[src/rtl/uart_rx_cfg.sv]
// Oversampling UART receiver with configurable data width and stop length,
// framing/break/glitch handling. Optional parity checking via `UART_RX_PARITY_EN.
module uart_rx_cfg #(
    parameter int DBIT    = 8,
    parameter int OVS     = 16,
    parameter int SB_TICK = 16
) (
    input  logic            clk,
    input  logic            reset_n,
    input  logic            s_tick,
    input  logic            rx,
    input  logic            parity_odd,
    output logic [DBIT-1:0] rx_dataOut,
    output logic            rx_doneTick,
    output logic            frame_err,
    output logic            parity_err,
    output logic            break_det,
    output logic            busy
);

    localparam int CMAX = (OVS > SB_TICK) ? OVS : SB_TICK;
    localparam int SW   = $clog2(CMAX);
    localparam int NW   = $clog2(DBIT);

    localparam logic [SW-1:0] HALF_LAST = SW'(OVS / 2 - 1);
    localparam logic [SW-1:0] BIT_LAST  = SW'(OVS - 1);
    localparam logic [SW-1:0] STOP_LAST = SW'(SB_TICK - 1);
    localparam logic [NW-1:0] N_LAST    = NW'(DBIT - 1);

    typedef enum logic [2:0] {IDLE, START, DATA, PARITY, STOP, BRK_WAIT} state_t;

    state_t            state_q, state_d;
    logic              rx_meta_q, rx_s_q;
    logic [SW-1:0]     s_cnt_q, s_cnt_d;
    logic [NW-1:0]     n_q, n_d;
    logic [DBIT-1:0]   b_q, b_d;
    logic [DBIT-1:0]   data_q, data_d;
    logic              done_q, done_d;
    logic              frame_err_q, frame_err_d;
    logic              break_q, break_d;
    logic              busy_q, busy_d;
    logic              p_v;
    logic              brk_now;

`ifdef UART_RX_PARITY_EN
    logic              p_q, p_d;
    logic              parity_err_q, parity_err_d;
    assign p_v = p_q;
`else
    logic              unused_parity_odd;
    assign unused_parity_odd = parity_odd;
    assign p_v = 1'b0;
`endif

    // A stop bit sampled low over an all-zero word (and zero parity) is a break.
    assign brk_now = ~rx_s_q & (b_q == '0) & ~p_v;

    always_comb begin
        state_d     = state_q;
        s_cnt_d     = s_cnt_q;
        n_d         = n_q;
        b_d         = b_q;
        data_d      = data_q;
        done_d      = 1'b0;
        frame_err_d = frame_err_q;
        break_d     = break_q;
`ifdef UART_RX_PARITY_EN
        p_d          = p_q;
        parity_err_d = parity_err_q;
`endif
        case (state_q)
            IDLE: begin
                if (!rx_s_q) begin
                    state_d = START;
                    s_cnt_d = '0;
                end
            end
            START: begin
                if (s_tick) begin
                    if (s_cnt_q == HALF_LAST) begin
                        if (!rx_s_q) begin
                            state_d = DATA;
                            s_cnt_d = '0;
                            n_d     = '0;
                        end else begin
                            state_d = IDLE;
                        end
                    end else begin
                        s_cnt_d = s_cnt_q + SW'(1);
                    end
                end
            end
            DATA: begin
                if (s_tick) begin
                    if (s_cnt_q == BIT_LAST) begin
                        s_cnt_d = '0;
                        b_d     = {rx_s_q, b_q[DBIT-1:1]};
                        if (n_q == N_LAST) begin
`ifdef UART_RX_PARITY_EN
                            state_d = PARITY;
`else
                            state_d = STOP;
`endif
                        end else begin
                            n_d = n_q + NW'(1);
                        end
                    end else begin
                        s_cnt_d = s_cnt_q + SW'(1);
                    end
                end
            end
`ifdef UART_RX_PARITY_EN
            PARITY: begin
                if (s_tick) begin
                    if (s_cnt_q == BIT_LAST) begin
                        p_d     = rx_s_q;
                        s_cnt_d = '0;
                        state_d = STOP;
                    end else begin
                        s_cnt_d = s_cnt_q + SW'(1);
                    end
                end
            end
`endif
            STOP: begin
                if (s_tick) begin
                    if (s_cnt_q == STOP_LAST) begin
                        data_d      = b_q;
                        frame_err_d = ~rx_s_q;
                        break_d     = brk_now;
                        done_d      = 1'b1;
`ifdef UART_RX_PARITY_EN
                        parity_err_d = ((^b_q) ^ p_q) != parity_odd;
`endif
                        state_d = brk_now ? BRK_WAIT : IDLE;
                    end else begin
                        s_cnt_d = s_cnt_q + SW'(1);
                    end
                end
            end
            BRK_WAIT: begin
                if (rx_s_q) begin
                    state_d = IDLE;
                end
            end
            default: state_d = IDLE;
        endcase
        busy_d = (state_d != IDLE);
    end

    always_ff @(posedge clk or negedge reset_n) begin
        if (!reset_n) begin
            rx_meta_q   <= 1'b1;
            rx_s_q      <= 1'b1;
            state_q     <= IDLE;
            s_cnt_q     <= '0;
            n_q         <= '0;
            b_q         <= '0;
            data_q      <= '0;
            done_q      <= 1'b0;
            frame_err_q <= 1'b0;
            break_q     <= 1'b0;
            busy_q      <= 1'b0;
`ifdef UART_RX_PARITY_EN
            p_q          <= 1'b0;
            parity_err_q <= 1'b0;
`endif
        end else begin
            rx_meta_q   <= rx;
            rx_s_q      <= rx_meta_q;
            state_q     <= state_d;
            s_cnt_q     <= s_cnt_d;
            n_q         <= n_d;
            b_q         <= b_d;
            data_q      <= data_d;
            done_q      <= done_d;
            frame_err_q <= frame_err_d;
            break_q     <= break_d;
            busy_q      <= busy_d;
`ifdef UART_RX_PARITY_EN
            p_q          <= p_d;
            parity_err_q <= parity_err_d;
`endif
        end
    end

    assign rx_dataOut  = data_q;
    assign rx_doneTick = done_q;
    assign frame_err   = frame_err_q;
    assign break_det   = break_q;
    assign busy        = busy_q;
`ifdef UART_RX_PARITY_EN
    assign parity_err  = parity_err_q;
`else
    assign parity_err  = 1'b0;
`endif

endmodule

[config.mk]
export PLATFORM = ihp-sg13g2
export DESIGN_NAME = uart_rx_cfg
export DESIGN_NICKNAME = d
export VERILOG_FILES = /design/src/rtl/uart_rx_cfg.sv
export SDC_FILE = /design/constraint.sdc
export NUM_CORES = 1
export LEC_CHECK = 0
export ABC_AREA = 1
export BUFFER_PORTS_ARGS = -buffer_cell sg13g2_buf_2
export CAP_MARGIN = 25
export CORE_UTILIZATION = 55
export CTS_CLUSTER_DIAMETER = 80
export CTS_CLUSTER_SIZE = 4
export DETAILED_ROUTE_END_ITERATION = 7
export PLACE_DENSITY = 0.8
export SYNTH_ARGS = -nofsm -noshare
export SYNTH_HDL_FRONTEND = slang
export SYNTH_SLANG_ARGS = --single-unit
[constraint.sdc]
create_clock -name clk -period 2.3 [get_ports clk]
set_input_delay 0.115 -clock clk [delete_from_list [all_inputs] [get_ports clk]]
set_output_delay 0.115 -clock clk [all_outputs]
set_load 0.05 [all_outputs]
Word level (Yosys, flattened, before mapping) --
Cells that the tools add are included.
Cells by class: reductions and logical operators 9, $add $sub $neg 2, equal/unequal tests 15, shifts and indexed selects 0, bitwise gates (word level) 2, multipliers 0, divide/modulo/power cells 0, multiplexer cells 30, order comparisons 0
Operator list (number):
- 3-bit two-way mux | 16
- 4-bit two-way mux | 7
- 2-bit != test, second input constant | 8
- 4-bit one-hot mux with 4 select lines | 1
- 3-bit one-hot mux with 5 select lines | 1
- 3-bit equality test, second input constant | 3
- 8-bit zero test | 1
- 7-bit AND reduction | 1
- 3-bit one-hot mux with 2 select lines | 1
- 3-bit AND reduction | 2
- 5-bit AND reduction | 1
- 4-bit by 1-bit adder with 4-bit output, second input constant | 1
- 4-bit by 3-bit equality test with 1-bit output, second input constant | 1
- 4-bit equality test, second input constant | 1
- 4-bit nonzero test | 1
- 3-bit by 1-bit adder with 3-bit output, second input constant | 1
- 3-bit by 1-bit equality test with 1-bit output, second input constant | 1
- 3-bit by 2-bit equality test with 1-bit output, second input constant | 1
- 3-bit zero test | 1
- 1-bit two-way mux | 3
- 3-bit nonzero test | 1
- 2-bit two-way mux | 1
- 2-bit nonzero test | 1
- 1-bit bitwise AND | 1
- 1-bit NOT | 1
Word-level totals: bits in latches 0, memory bits (read-only) 0, word-level logic and storage cells 69, RAM bits 0, memories kept 0, flip-flop bits (word level) 32

Logic depth before layout (Yosys ltp) --
Gate-level depths: netlist of run 1.
depth after elaboration 7, gate-level depth with buffers 9, depth with buffers taken out 9

Worst setup path after synthesis of run 1 --
Ideal clock, no wire load.
kind register to register, start point reg s_cnt_q[0], end point reg data_q[0], in the netlist rx_dataOut[0], cell stages (with the launch flop) 7, path buffers 1, arrival 0.816 ns, slack 1.361 ns, clock period less this slack 0.939 ns, cell sequence dfrbpq_1 -> nand2_1 -> nor2_1 -> nand3_1 -> nor2_1 -> buf_2 -> mux2_1
Between the ends: word-level cells in the longest chain between the ends 2
RTL lines:
- start, declared | line 34 | logic [SW-1:0] s_cnt_q, s_cnt_d;
- start signal, assigned | line 172 | s_cnt_q <= s_cnt_d;
- 4-bit equality test | line 127 | if (s_cnt_q == STOP_LAST) begin
- 3-bit AND reduction (no line)
- end signal, assigned | line 175 | data_q <= data_d;
- end, declared | line 37 | logic [DBIT-1:0] data_q, data_d;
Every way passes these cells. A chain may end at the register's enable or synchronous reset.

Worst setup path after layout of run 1 --
Ends and elaborated chain as after synthesis.

==> results of run 1 <==
path summary, 6_finish.rpt:
kind	start	slack, ps	depth (start not counted)	to
setup reg to reg	s_cnt_q[0]$_DFFE_PN0P_	960	6	rx_dataOut[0]$_DFFE_PN0P_
max in group asynchronous	reset_n	1640	3	rx_dataOut[5]$_DFFE_PN0P_
hold reg to reg	rx_meta_q$_DFF_PN1_	200	0	rx_s_q$_DFF_PN1_
min in group clk	s_tick	200	5	n_q[0]$_DFFE_PN0P_
hold / removal	reset_n	100	1	state_q[0]$_DFF_PN0_
setup / recovery	s_cnt_q[0]$_DFFE_PN0P_	960	6	rx_dataOut[0]$_DFFE_PN0P_
worst max-delay path: stages, from the launching register on:
cell and delay [ps]:
dfrbpq_1 230, nand2_1 90, nor2_1 100, nand3_1 130
nor2_1 290, buf_1 200, mux2_1 180
through the flow:
step	worst slack (ps)	total power [mW]	utilization [%]	cells	hold WS (ps)
after global routing	827	1.37	64.4	216	91.3
final	959	1.31	64.4	216	105
after global placement	1010	1.04	61.4	206	185
after CTS	960	1.32	64.4	216	103
after floorplan	1360	1.00	-	187	166
after detailed placement	971	1.05	61.4	206	193
cell usage after synthesis (2+ instances only):
cell type	count	area [µm²]
dfrbpq_1	32	1570
nor3_1	3	27.2
o21ai_1	11	99.8
buf_2	2	18.1
nand2_2	3	32.7
xnor2_1	2	29.0
nand3_1	10	90.7
nor3_2	3	49.0
nor2_1	29	210
nand4_1	2	21.8
inv_2	2	14.5
a21oi_1	13	118
nor2b_1	4	36.3
inv_1	15	81.6
nand2_1	48	348
routing by layer:
| layer | GRT usage [%] | wire length (µm) | vias up |
|---|---|---|---|
| Metal5 | 0 | 0 | - |
| Metal4 | 0.0428 | 173 | 0 |
| Metal3 | 9.45 | 1970 | 31 |
| Metal2 | 16.1 | 2380 | 572 |
| Metal1 | - | - | 677 |
cell families after synthesis:
logic type / count (synthesis) / share of synthesized area (%)
flip-flops: 32 / 55.3
multiplexers: 1 / 0.640
AO/OA/AOI/OAI: 24 / 7.68
XOR/XNOR: 2 / 1.02
other: 1 / 0.256
buffers and inverters: 22 / 5.19
AND/OR/NAND/NOR: 105 / 29.9
flip-flops by register name, indices dropped and copies added, names as in the netlist, 3 cells and up:
name        count
b_q             8
n_q             3
rx_dataOut      8
s_cnt_q         4
state_q         3
layout make-up:
class	instances	area (µm²)	share of cell area [%]
Tie cell	1	7.26	0.231
Inverter	18	107	3.41
Timing Repair Buffer	24	210	6.71
Sequential cell	32	1570	50.0
Clock buffer	9	131	4.17
Multi-Input combinational cell	132	1110	35.5
report_power, final:
group	internal (mW)	total [mW]	switching, mW
registers	0.812	0.840	0.0284
logic	0.0775	0.205	0.127
clock network	0.143	0.266	0.123
==> impl_metrics.py, run 1 <==
metrics = {
    "outcome": {
        "outcome": "completed",
    },
    "layout": {
        "layout_commonest_cell": "nand2_1",
        "post_route_cells_drive_above_1_share_pct": 15.7,
        "area_growth_synth_to_finish_pct": 10.6,
        "fin_area_mm2": 0.00314,
        "num_antenna_cells": 0,
        "layout.nets": 223,
        "final.fill_count": 256,
        "mostFrequentLayoutCells": "48 x nand2_1, 32 x dfrbpq_1, 29 x nor2_1, 15 x inv_1, 15 x buf_2",
    },
    "detailed_routing": {
        "avgRoutedWirePerCell_um": 20.9,
        "via_count": 1280,
        "initialDrtViolationCount": 55,
        "detail_route.first_pass.iterations": 4,
        "vias_per_cell": 5.93,
        "ant_nets": 0,
        "wirelength_mm": 4.52,
        "post-route-drc-count": 0,
    },
    "clock_network": {
        "clkSlewWorstSetupHoldPaths_ps": 40,
        "h-tree-depth": 3,
        "tritoncts_num_sinks": 32,
        "clk-insertion-delay-late_ps": 220,
        "clk_path_buf_depth": 2,
        "post_cts_resize_count": 0,
        "ctsRootBufferMaster": "buf_4",
        "post_cts_hold_buffer_count": 1,
        "tritoncts": "built",
        "numCtsBuffers": 9,
        "post-cts-setup-buffer-count": 0,
    },
    "global_routing": {
        "antenna_found_initial": 0,
        "grtUsageTotal_pct": 6.19,
        "grt_pass1_vias": 1329,
        "grt_first_pass_wirelength_mm": 7.64,
        "pin_count_of_the_biggest_net_entering_global_routing": 9,
        "global_route.overflow_total": 0,
    },
    "timing": {
        "max_freq_mhz": 746,
        "max_slew_violations": 0,
        "layout_min_cycle_time_ps": 1340,
        "max_slew.worst_pin.slew_ps": 325,
        "fin_crit_sh_pct": 58.3,
        "number_of_max_fanout_violations_in_the_final_report": 0,
        "timing.max_slew.rel_slack_pct": 87.0,
        "setup_viol": 0,
        "finalHoldViolCount": 0,
        "grt_setup_unrepaired": "false",
        "clock_skew_ps": 2.99,
        "fin_tns_setup_ps": 0,
    },
    "power": {
        "leakage_nw": 122,
        "power_density_mw_per_mm2": 418,
        "worst_ir_drop_vdd_mv": 4.75,
    },
    "synthesis": {
        "avg_cell_area_syn_um2": 15.2,
        "ys_seq_elements": 32,
        "yosys.cell_types.count": 23,
        "synthFlopType": "dfrbpq_1",
        "synth_nets": 192,
        "synthesis.area_mm2": 0.00283,
        "synth-seq-area-share_pct": 55.3,
        "syn_inst": 187,
        "synth_warnings": 1,
    },
    "flow_run": {
        "drv_cap": 0,
    },
    "floorplan": {
        "start_util_pct": 58.2,
        "die_w_um": 107,
        "die_footprint_mm2": 0.0114,
        "core_area_mm2": 0.00487,
        "core.rowCount": 18,
        "die_h_um": 107,
        "pin_count": 18,
        "tapCellCount": 0,
    },
    "setup_path": {
        "timing_worst_setup_path_type": "flip-flop to flip-flop",
        "worst-endpoint-arrival_ps": 1440,
        "endpoint_kind": "flip-flop",
        "critPathMaxFanout": 8,
        "startpoint_type": "flip-flop",
        "cp_data_required_time_ps": 2400,
    },
    "placement": {
        "place.detailed.hpwl_mm": 3.39,
        "dpl_cell_area_mm2": 0.00299,
        "globalplace.congestion": 0.474,
        "io_buffers": 15,
    },
    "hold_path": {
        "type_of_the_most_critical_hold_path": "primary input to asynchronous set/reset pin",
    },
}
No activity file was read; power rests on OpenSTA's default activity.
==> run 2: changes to the inputs <==
ABC_AREA = 0   (was 1)
CORE_UTILIZATION = 52   (was 55)
PLACE_DENSITY = 0.79   (was 0.8)
clock period = 1.2 ns   (was 2.3 ns; I/O delays follow)
==> run 2 against run 1 <==
Effect of this change:
- core utilization is 3.3 points lower
- critical path depth is 1 lower
- clock skew hardly changed
- largest power group unchanged
==> impl_metrics.py, run 2 <==
metrics = {
    "outcome": {
        "outcome": "completed",
    },
    "layout": {
        "post_route_cells_drive_above_1_share_pct": 17.7,
        "fin_area_mm2": 0.00331,
        "instances_no_fill": 198,
        "final_core_utilization_pct": 61.1,
        "layout.nets": 205,
        "area_growth_synth_to_finish_pct": 10.3,
        "num_antenna_cells": 0,
        "layout_commonest_cell": "dfrbpq_1",
        "mostFrequentLayoutCells": "32 x dfrbpq_1, 20 x buf_1, 19 x mux2_1, 18 x buf_2, 14 x o21ai_1",
        "final.fill_count": 278,
    },
    "clock_network": {
        "numCtsBuffers": 9,
        "tritoncts": "built",
        "clkSlewWorstSetupHoldPaths_ps": 40,
        "clk-insertion-delay-late_ps": 220,
        "post-cts-setup-buffer-count": 0,
        "clk_path_buf_depth": 2,
        "ctsRootBufferMaster": "buf_4",
        "h-tree-depth": 3,
        "tritoncts_num_sinks": 32,
    },
    "detailed_routing": {
        "wirelength_mm": 4.72,
        "ant_nets": 0,
        "initialDrtViolationCount": 50,
        "vias_per_cell": 6.36,
        "highest-signal-layer": "Metal4",
        "metal4RoutedLength_um": 92,
        "wl_metal3_mm": 1.96,
        "avgRoutedWirePerCell_um": 23.8,
        "detail_route.wirelength.metal2_mm": 2.66,
        "post-route-drc-count": 0,
        "detail_route.first_pass.iterations": 4,
        "via_count": 1260,
    },
    "power": {
        "power.total_mw": 2.64,
        "leakage_nw": 150,
        "power_density_mw_per_mm2": 798,
        "p_comb_share_pct": 17.7,
        "worst_ir_drop_vdd_mv": 3.98,
        "power.switching_fraction_pct": 21.4,
        "switchingPower_mw": 0.564,
        "power.internal_mw": 2.07,
        "p_clk_share_pct": 19.1,
        "share_seq_of_total_power_pct": 63.2,
    },
    "hold_path": {
        "type_of_the_most_critical_hold_path": "primary input to asynchronous set/reset pin",
    },
    "setup_path": {
        "timing_worst_setup_path_type": "flip-flop to flip-flop",
        "critPathMaxFanout": 5,
        "startpoint_type": "flip-flop",
        "cp_data_required_time_ps": 1300,
        "worst-endpoint-arrival_ps": 1210,
        "endpoint_kind": "flip-flop",
    },
    "timing": {
        "timing.max_slew.rel_slack_pct": 90.8,
        "setup_viol": 0,
        "number_of_max_fanout_violations_in_the_final_report": 0,
        "layout_min_cycle_time_ps": 1120,
        "finalHoldViolCount": 0,
        "fin_ws_ps": 84.0,
        "max_slew_violations": 0,
        "grt_setup_unrepaired": "false",
        "max_slew.worst_pin.slew_ps": 230,
        "clock_skew_ps": 2.85,
        "fin_crit_sh_pct": 93.0,
        "max_freq_mhz": 896,
        "fin_tns_setup_ps": 0,
        "worst_hold_slack_ps": 70.4,
    },
    "synthesis": {
        "synth_nets": 166,
        "avg_cell_area_syn_um2": 18.6,
        "synth_warnings": 1,
        "synth-seq-area-share_pct": 52.2,
        "synthFlopType": "dfrbpq_1",
        "yosys.cell_types.count": 33,
        "yosys.area.top_type": "dfrbpq_1",
        "yosysMostFrequentCell": "dfrbpq_1",
        "netlist.area_leader.share_pct": 52.2,
        "ys_seq_elements": 32,
        "synth_common_cells": "32 x dfrbpq_1, 19 x mux2_1, 14 x o21ai_1",
        "synthesis.area_mm2": 0.00300,
        "synth_area_leaders": "dfrbpq_1 52%, mux2_1 11%, o21ai_1 4.2%, a21oi_1 2.7%, nand3_1 2.4%",
        "syn_inst": 161,
    },
    "placement": {
        "place_worst_setup_slack_ps": 34.3,
        "globalplace.congestion": 0.458,
        "place_inst": 188,
        "dpl_cell_area_mm2": 0.00315,
        "io_buffers": 15,
        "place.detailed.hpwl_mm": 3.60,
    },
    "floorplan": {
        "tapCellCount": 0,
        "pin_count": 18,
        "die_h_um": 111,
        "start_util_pct": 55.4,
        "core_area_mm2": 0.00541,
        "core.rowCount": 19,
        "die_w_um": 111,
        "die_footprint_mm2": 0.0123,
    },
    "global_routing": {
        "global_route.overflow_total": 0,
        "grtUsageTotal_pct": 5.88,
        "pin_count_of_the_biggest_net_entering_global_routing": 9,
        "grt_first_pass_wirelength_mm": 8.00,
        "antenna_found_initial": 0,
        "grt_pass1_vias": 1323,
    },
    "flow_run": {
        "drv_cap": 0,
    },
}
==> run 2: changes by cell type after synthesis, sizes merged, moves of 4 or more <==
| cell | change |
|---|---|
| a21oi | -4 |
| buf | +7 |
| inv | -11 |
| mux2 | +18 |
| nand2 | -42 |
| nand2b | +7 |
| nor2 | -20 |
==> run 2: layer usage <==
layer	GRT usage [%]	vias to the layer above
Metal5	0	-
Metal4	0.0785	0
Metal3	8.48	22
Metal2	15.9	572
Metal1	-	666
==> run 2: worst paths after layout <==
path                                 startpoint                   end  slack, ps  cells past startpoint
max                        state_q[1]$_DFF_PN0_    b_q[2]$_DFFE_PN0P_         80                      5
max reg2reg                state_q[1]$_DFF_PN0_    b_q[2]$_DFFE_PN0P_         80                      5
max in group asynchronous               reset_n  state_q[0]$_DFF_PN0_        830                      2
min reg2reg                 rx_meta_q$_DFF_PN1_      rx_s_q$_DFF_PN1_        190                      0
min in group clk            rx_meta_q$_DFF_PN1_      rx_s_q$_DFF_PN1_        190                      0
min                                     reset_n    b_q[5]$_DFFE_PN0P_         70                      1
==> run 2: repair_timing <==
action | 4_1_cts | 5_1_grt
gates resized for setup | 0 | 4
hold buffers | 1 | 0
setup endpoints to repair | 0 | 12
endpoints found under the hold margin | 1 | 0
==> run 2: cell families after synthesis <==
| family | synth area share (%) |
|---|---|
| and+or+nand+nor | 19.8 |
| xor gates and xnor gates | 0.484 |
| muxes | 11.5 |
| AOI/OAI and AO/OA | 9.43 |
| other | 0.242 |
| buffers and inverters | 6.35 |
| DFF | 52.2 |
==> run 2: power groups by stage <==
stage / combinational [mW] / clock [mW] / sequential, mW
floorplan: 0.374 / 0 / 1.69
global placement: 0.438 / 0 / 1.67
detailed placement: 0.453 / 0 / 1.68
CTS: 0.459 / 0.514 / 1.67
global route: 0.519 / 0.553 / 1.68
finish: 0.467 / 0.505 / 1.67
==> run 2: cell type report <==
type / instances / area, µm² / area share [%]
tie cells: 1 / 7.26 / 0.219
clock buffers: 9 / 131 / 3.95
multi-input cells: 110 / 1240 / 37.5
repair buffers: 39 / 325 / 9.81
flip-flops and latches: 32 / 1570 / 47.4
inverters: 7 / 38.1 / 1.15
==> run 2: critical path, cell delays in order, from the launching register on <==
cell and delay, ps:
dfrbpq_1 220, nor2b_2 150, nand2b_1 150, nor3_2 160, buf_2 160, mux2_1 170
==> run 3: changes to the inputs <==
CTS_BUF_LIST = sg13g2_buf_16   (was not set)
==> run 3 against run 2 <==
Effect of this change:
- count of clock-buffer cells in the layout stayed put
- clock skew hardly changed
- worst setup slack better by 2.4 ps
- worst hold slack better by 65 ps
- combinational power hardly changed
- core utilization is 5.2 points higher
==> impl_metrics.py, run 3 (same netlist as run 2, synthesis figures left out) <==
metrics = {
    "power": {
        "switchingPower_mw": 0.701,
        "power.switching_fraction_pct": 19.5,
        "p_clk_share_pct": 40.4,
        "leakage_nw": 146,
        "p_comb_share_pct": 13.0,
        "share_seq_of_total_power_pct": 46.6,
        "power.internal_mw": 2.89,
        "worst_ir_drop_vdd_mv": 10.6,
        "power_density_mw_per_mm2": 1000,
    },
    "timing": {
        "max_slew.worst_pin.slew_ps": 237,
        "layout_min_cycle_time_ps": 1110,
        "fin_tns_setup_ps": 0,
        "clock_skew_ps": 2.57,
        "fin_crit_sh_pct": 92.8,
        "grt_setup_unrepaired": "false",
        "max_freq_mhz": 898,
        "timing.max_slew.rel_slack_pct": 90.6,
        "number_of_max_fanout_violations_in_the_final_report": 0,
        "setup_viol": 0,
        "max_slew_violations": 0,
        "finalHoldViolCount": 0,
    },
    "layout": {
        "post_route_cells_drive_above_1_share_pct": 17.7,
        "area_growth_synth_to_finish_pct": 19.7,
        "mostFrequentLayoutCells": "32 x dfrbpq_1, 20 x buf_1, 19 x mux2_1, 17 x buf_2, 14 x o21ai_1",
        "layout_commonest_cell": "dfrbpq_1",
        "fin_area_mm2": 0.00359,
        "layout.nets": 205,
        "num_antenna_cells": 0,
    },
    "detailed_routing": {
        "vias_per_cell": 6.63,
        "via_count": 1313,
        "wl_metal3_mm": 2.10,
        "initialDrtViolationCount": 53,
        "ant_nets": 0,
        "wirelength_mm": 5.01,
        "metal4RoutedLength_um": 110,
        "post-route-drc-count": 0,
        "detail_route.wirelength.metal2_mm": 2.79,
        "avgRoutedWirePerCell_um": 25.3,
        "detail_route.first_pass.iterations": 4,
    },
    "flow_run": {
        "drv_cap": 0,
    },
    "hold_path": {
        "type_of_the_most_critical_hold_path": "primary input to asynchronous set/reset pin",
    },
    "setup_path": {
        "worstReg2RegEnd": "b_q[0]$_DFFE_PN0P_",
        "critPathMaxFanout": 5,
        "worst_path_dominant_cell_family": "simple AND/OR/NAND/NOR gates",
        "endpoint_kind": "flip-flop",
        "r2r_start": "state_q[1]$_DFF_PN0_",
        "cp_data_required_time_ps": 1240,
        "worst-endpoint-arrival_ps": 1150,
        "cp_cell_sequence": "nor2b_2, nor2b_1, nand3_1, buf_1, mux2_1",
        "r2r_setup_slack_ps": 90,
        "timing.critical_path.slowest_stage_cell": "dfrbpq_1",
        "timing.critical_path.slowest_cell_delay_ps": 210,
        "timing_worst_setup_path_type": "flip-flop to flip-flop",
        "startpoint_type": "flip-flop",
        "path_buf_inv": 1,
        "worst_r2r_path_depth": 5,
    },
    "floorplan": {
        "core_area_mm2": 0.00541,
        "pin_count": 18,
        "tapCellCount": 0,
        "die_w_um": 111,
        "die_h_um": 111,
        "core.rowCount": 19,
        "start_util_pct": 55.4,
        "die_footprint_mm2": 0.0123,
    },
    "clock_network": {
        "clk-insertion-delay-late_ps": 160,
        "ctsRootBufferMaster": "buf_16",
        "tritoncts_num_sinks": 32,
        "h-tree-depth": 3,
        "clk_path_buf_depth": 2,
        "tritoncts": "built",
        "clkSlewWorstSetupHoldPaths_ps": 20,
        "post-cts-setup-buffer-count": 0,
        "numCtsBuffers": 9,
    },
    "outcome": {
        "outcome": "completed",
    },
    "placement": {
        "io_buffers": 15,
        "place.detailed.hpwl_mm": 3.60,
        "dpl_cell_area_mm2": 0.00315,
        "globalplace.congestion": 0.458,
    },
    "global_routing": {
        "grt_first_pass_wirelength_mm": 8.45,
        "pin_count_of_the_biggest_net_entering_global_routing": 9,
        "global_route.overflow_total": 0,
        "antenna_found_initial": 0,
        "grtUsageTotal_pct": 6.25,
        "grt_pass1_vias": 1354,
    },
}
## run 3: layout make-up
type	instances	area, µm²
Clock buffer	9	408
Sequential cell	32	1570
Inverter	7	38.1
Multi-Input combinational cell	110	1240
Tie cell	1	7.26
Timing Repair Buffer	39	330
Fill cell	238	1820
## run 3: power groups by stage
stage | Combinational, mW | Clock, mW | Sequential [mW]
5_1_grt | 0.521 | 1.51 | 1.69
3_3_place_gp | 0.438 | 0 | 1.67
4_1_cts | 0.461 | 1.47 | 1.67
2_1_floorplan | 0.374 | 0 | 1.69
3_5_place_dp | 0.453 | 0 | 1.68
6_report | 0.467 | 1.45 | 1.67
## run 3: per-stage QoR
stage	util (%)	worst slack [ps]	power [mW]	cells	hold WS [ps]
4_1_cts	66.1	32.8	3.60	198	126
2_1_floorplan	-	178	2.07	161	111
6_report	66.4	86.4	3.59	198	136
5_1_grt	66.4	6.59	3.71	198	140
3_3_place_gp	58.3	90.0	2.11	188	172
3_5_place_dp	58.3	34.3	2.13	188	170
## run 3: worst max path at each step
| stage | start | endpoint | slack [ps] | depth (start not counted) |
|---|---|---|---|---|
| floorplan | s_cnt_q[0]$_DFFE_PN0P_ | n_q[1]$_DFFE_PN0P_ | 180 | 6 |
| global placement | s_cnt_q[0]$_DFFE_PN0P_ | rx_dataOut[7]$_DFFE_PN0P_ | 90 | 5 |
| detailed placement | s_cnt_q[0]$_DFFE_PN0P_ | rx_dataOut[2]$_DFFE_PN0P_ | 30 | 5 |
| CTS | s_cnt_q[2]$_DFFE_PN0P_ | busy$_DFF_PN0_ | 30 | 6 |
| global route | s_cnt_q[3]$_DFFE_PN0P_ | rx_dataOut[4]$_DFFE_PN0P_ | 7 | 4 |
| finish | state_q[1]$_DFF_PN0_ | b_q[0]$_DFFE_PN0P_ | 90 | 5 |
## run 3: worst register-to-register path, stage delays in order (launching register included)
cell,delay (ps)
dfrbpq_1,210
nor2b_2,150
nor2b_1,200
nand3_1,110
buf_1,150
mux2_1,170
## run 3: per-layer routing
metal / global-route usage (%) / share of wire [%] / up-vias
Metal1: - / - / 667
Metal2: 16.9 / 56 / 608
Metal3: 9.13 / 42 / 36
Metal4: 0 / 2.2 / 2
Metal5: 0 / 0.24 / -
## run 3: what timing repair did
item / CTS / global route
hold buffers: 1 / 0
gates resized for setup: 0 / 5
setup endpoints to repair: 0 / 10
hold endpoints to repair: 1 / 0
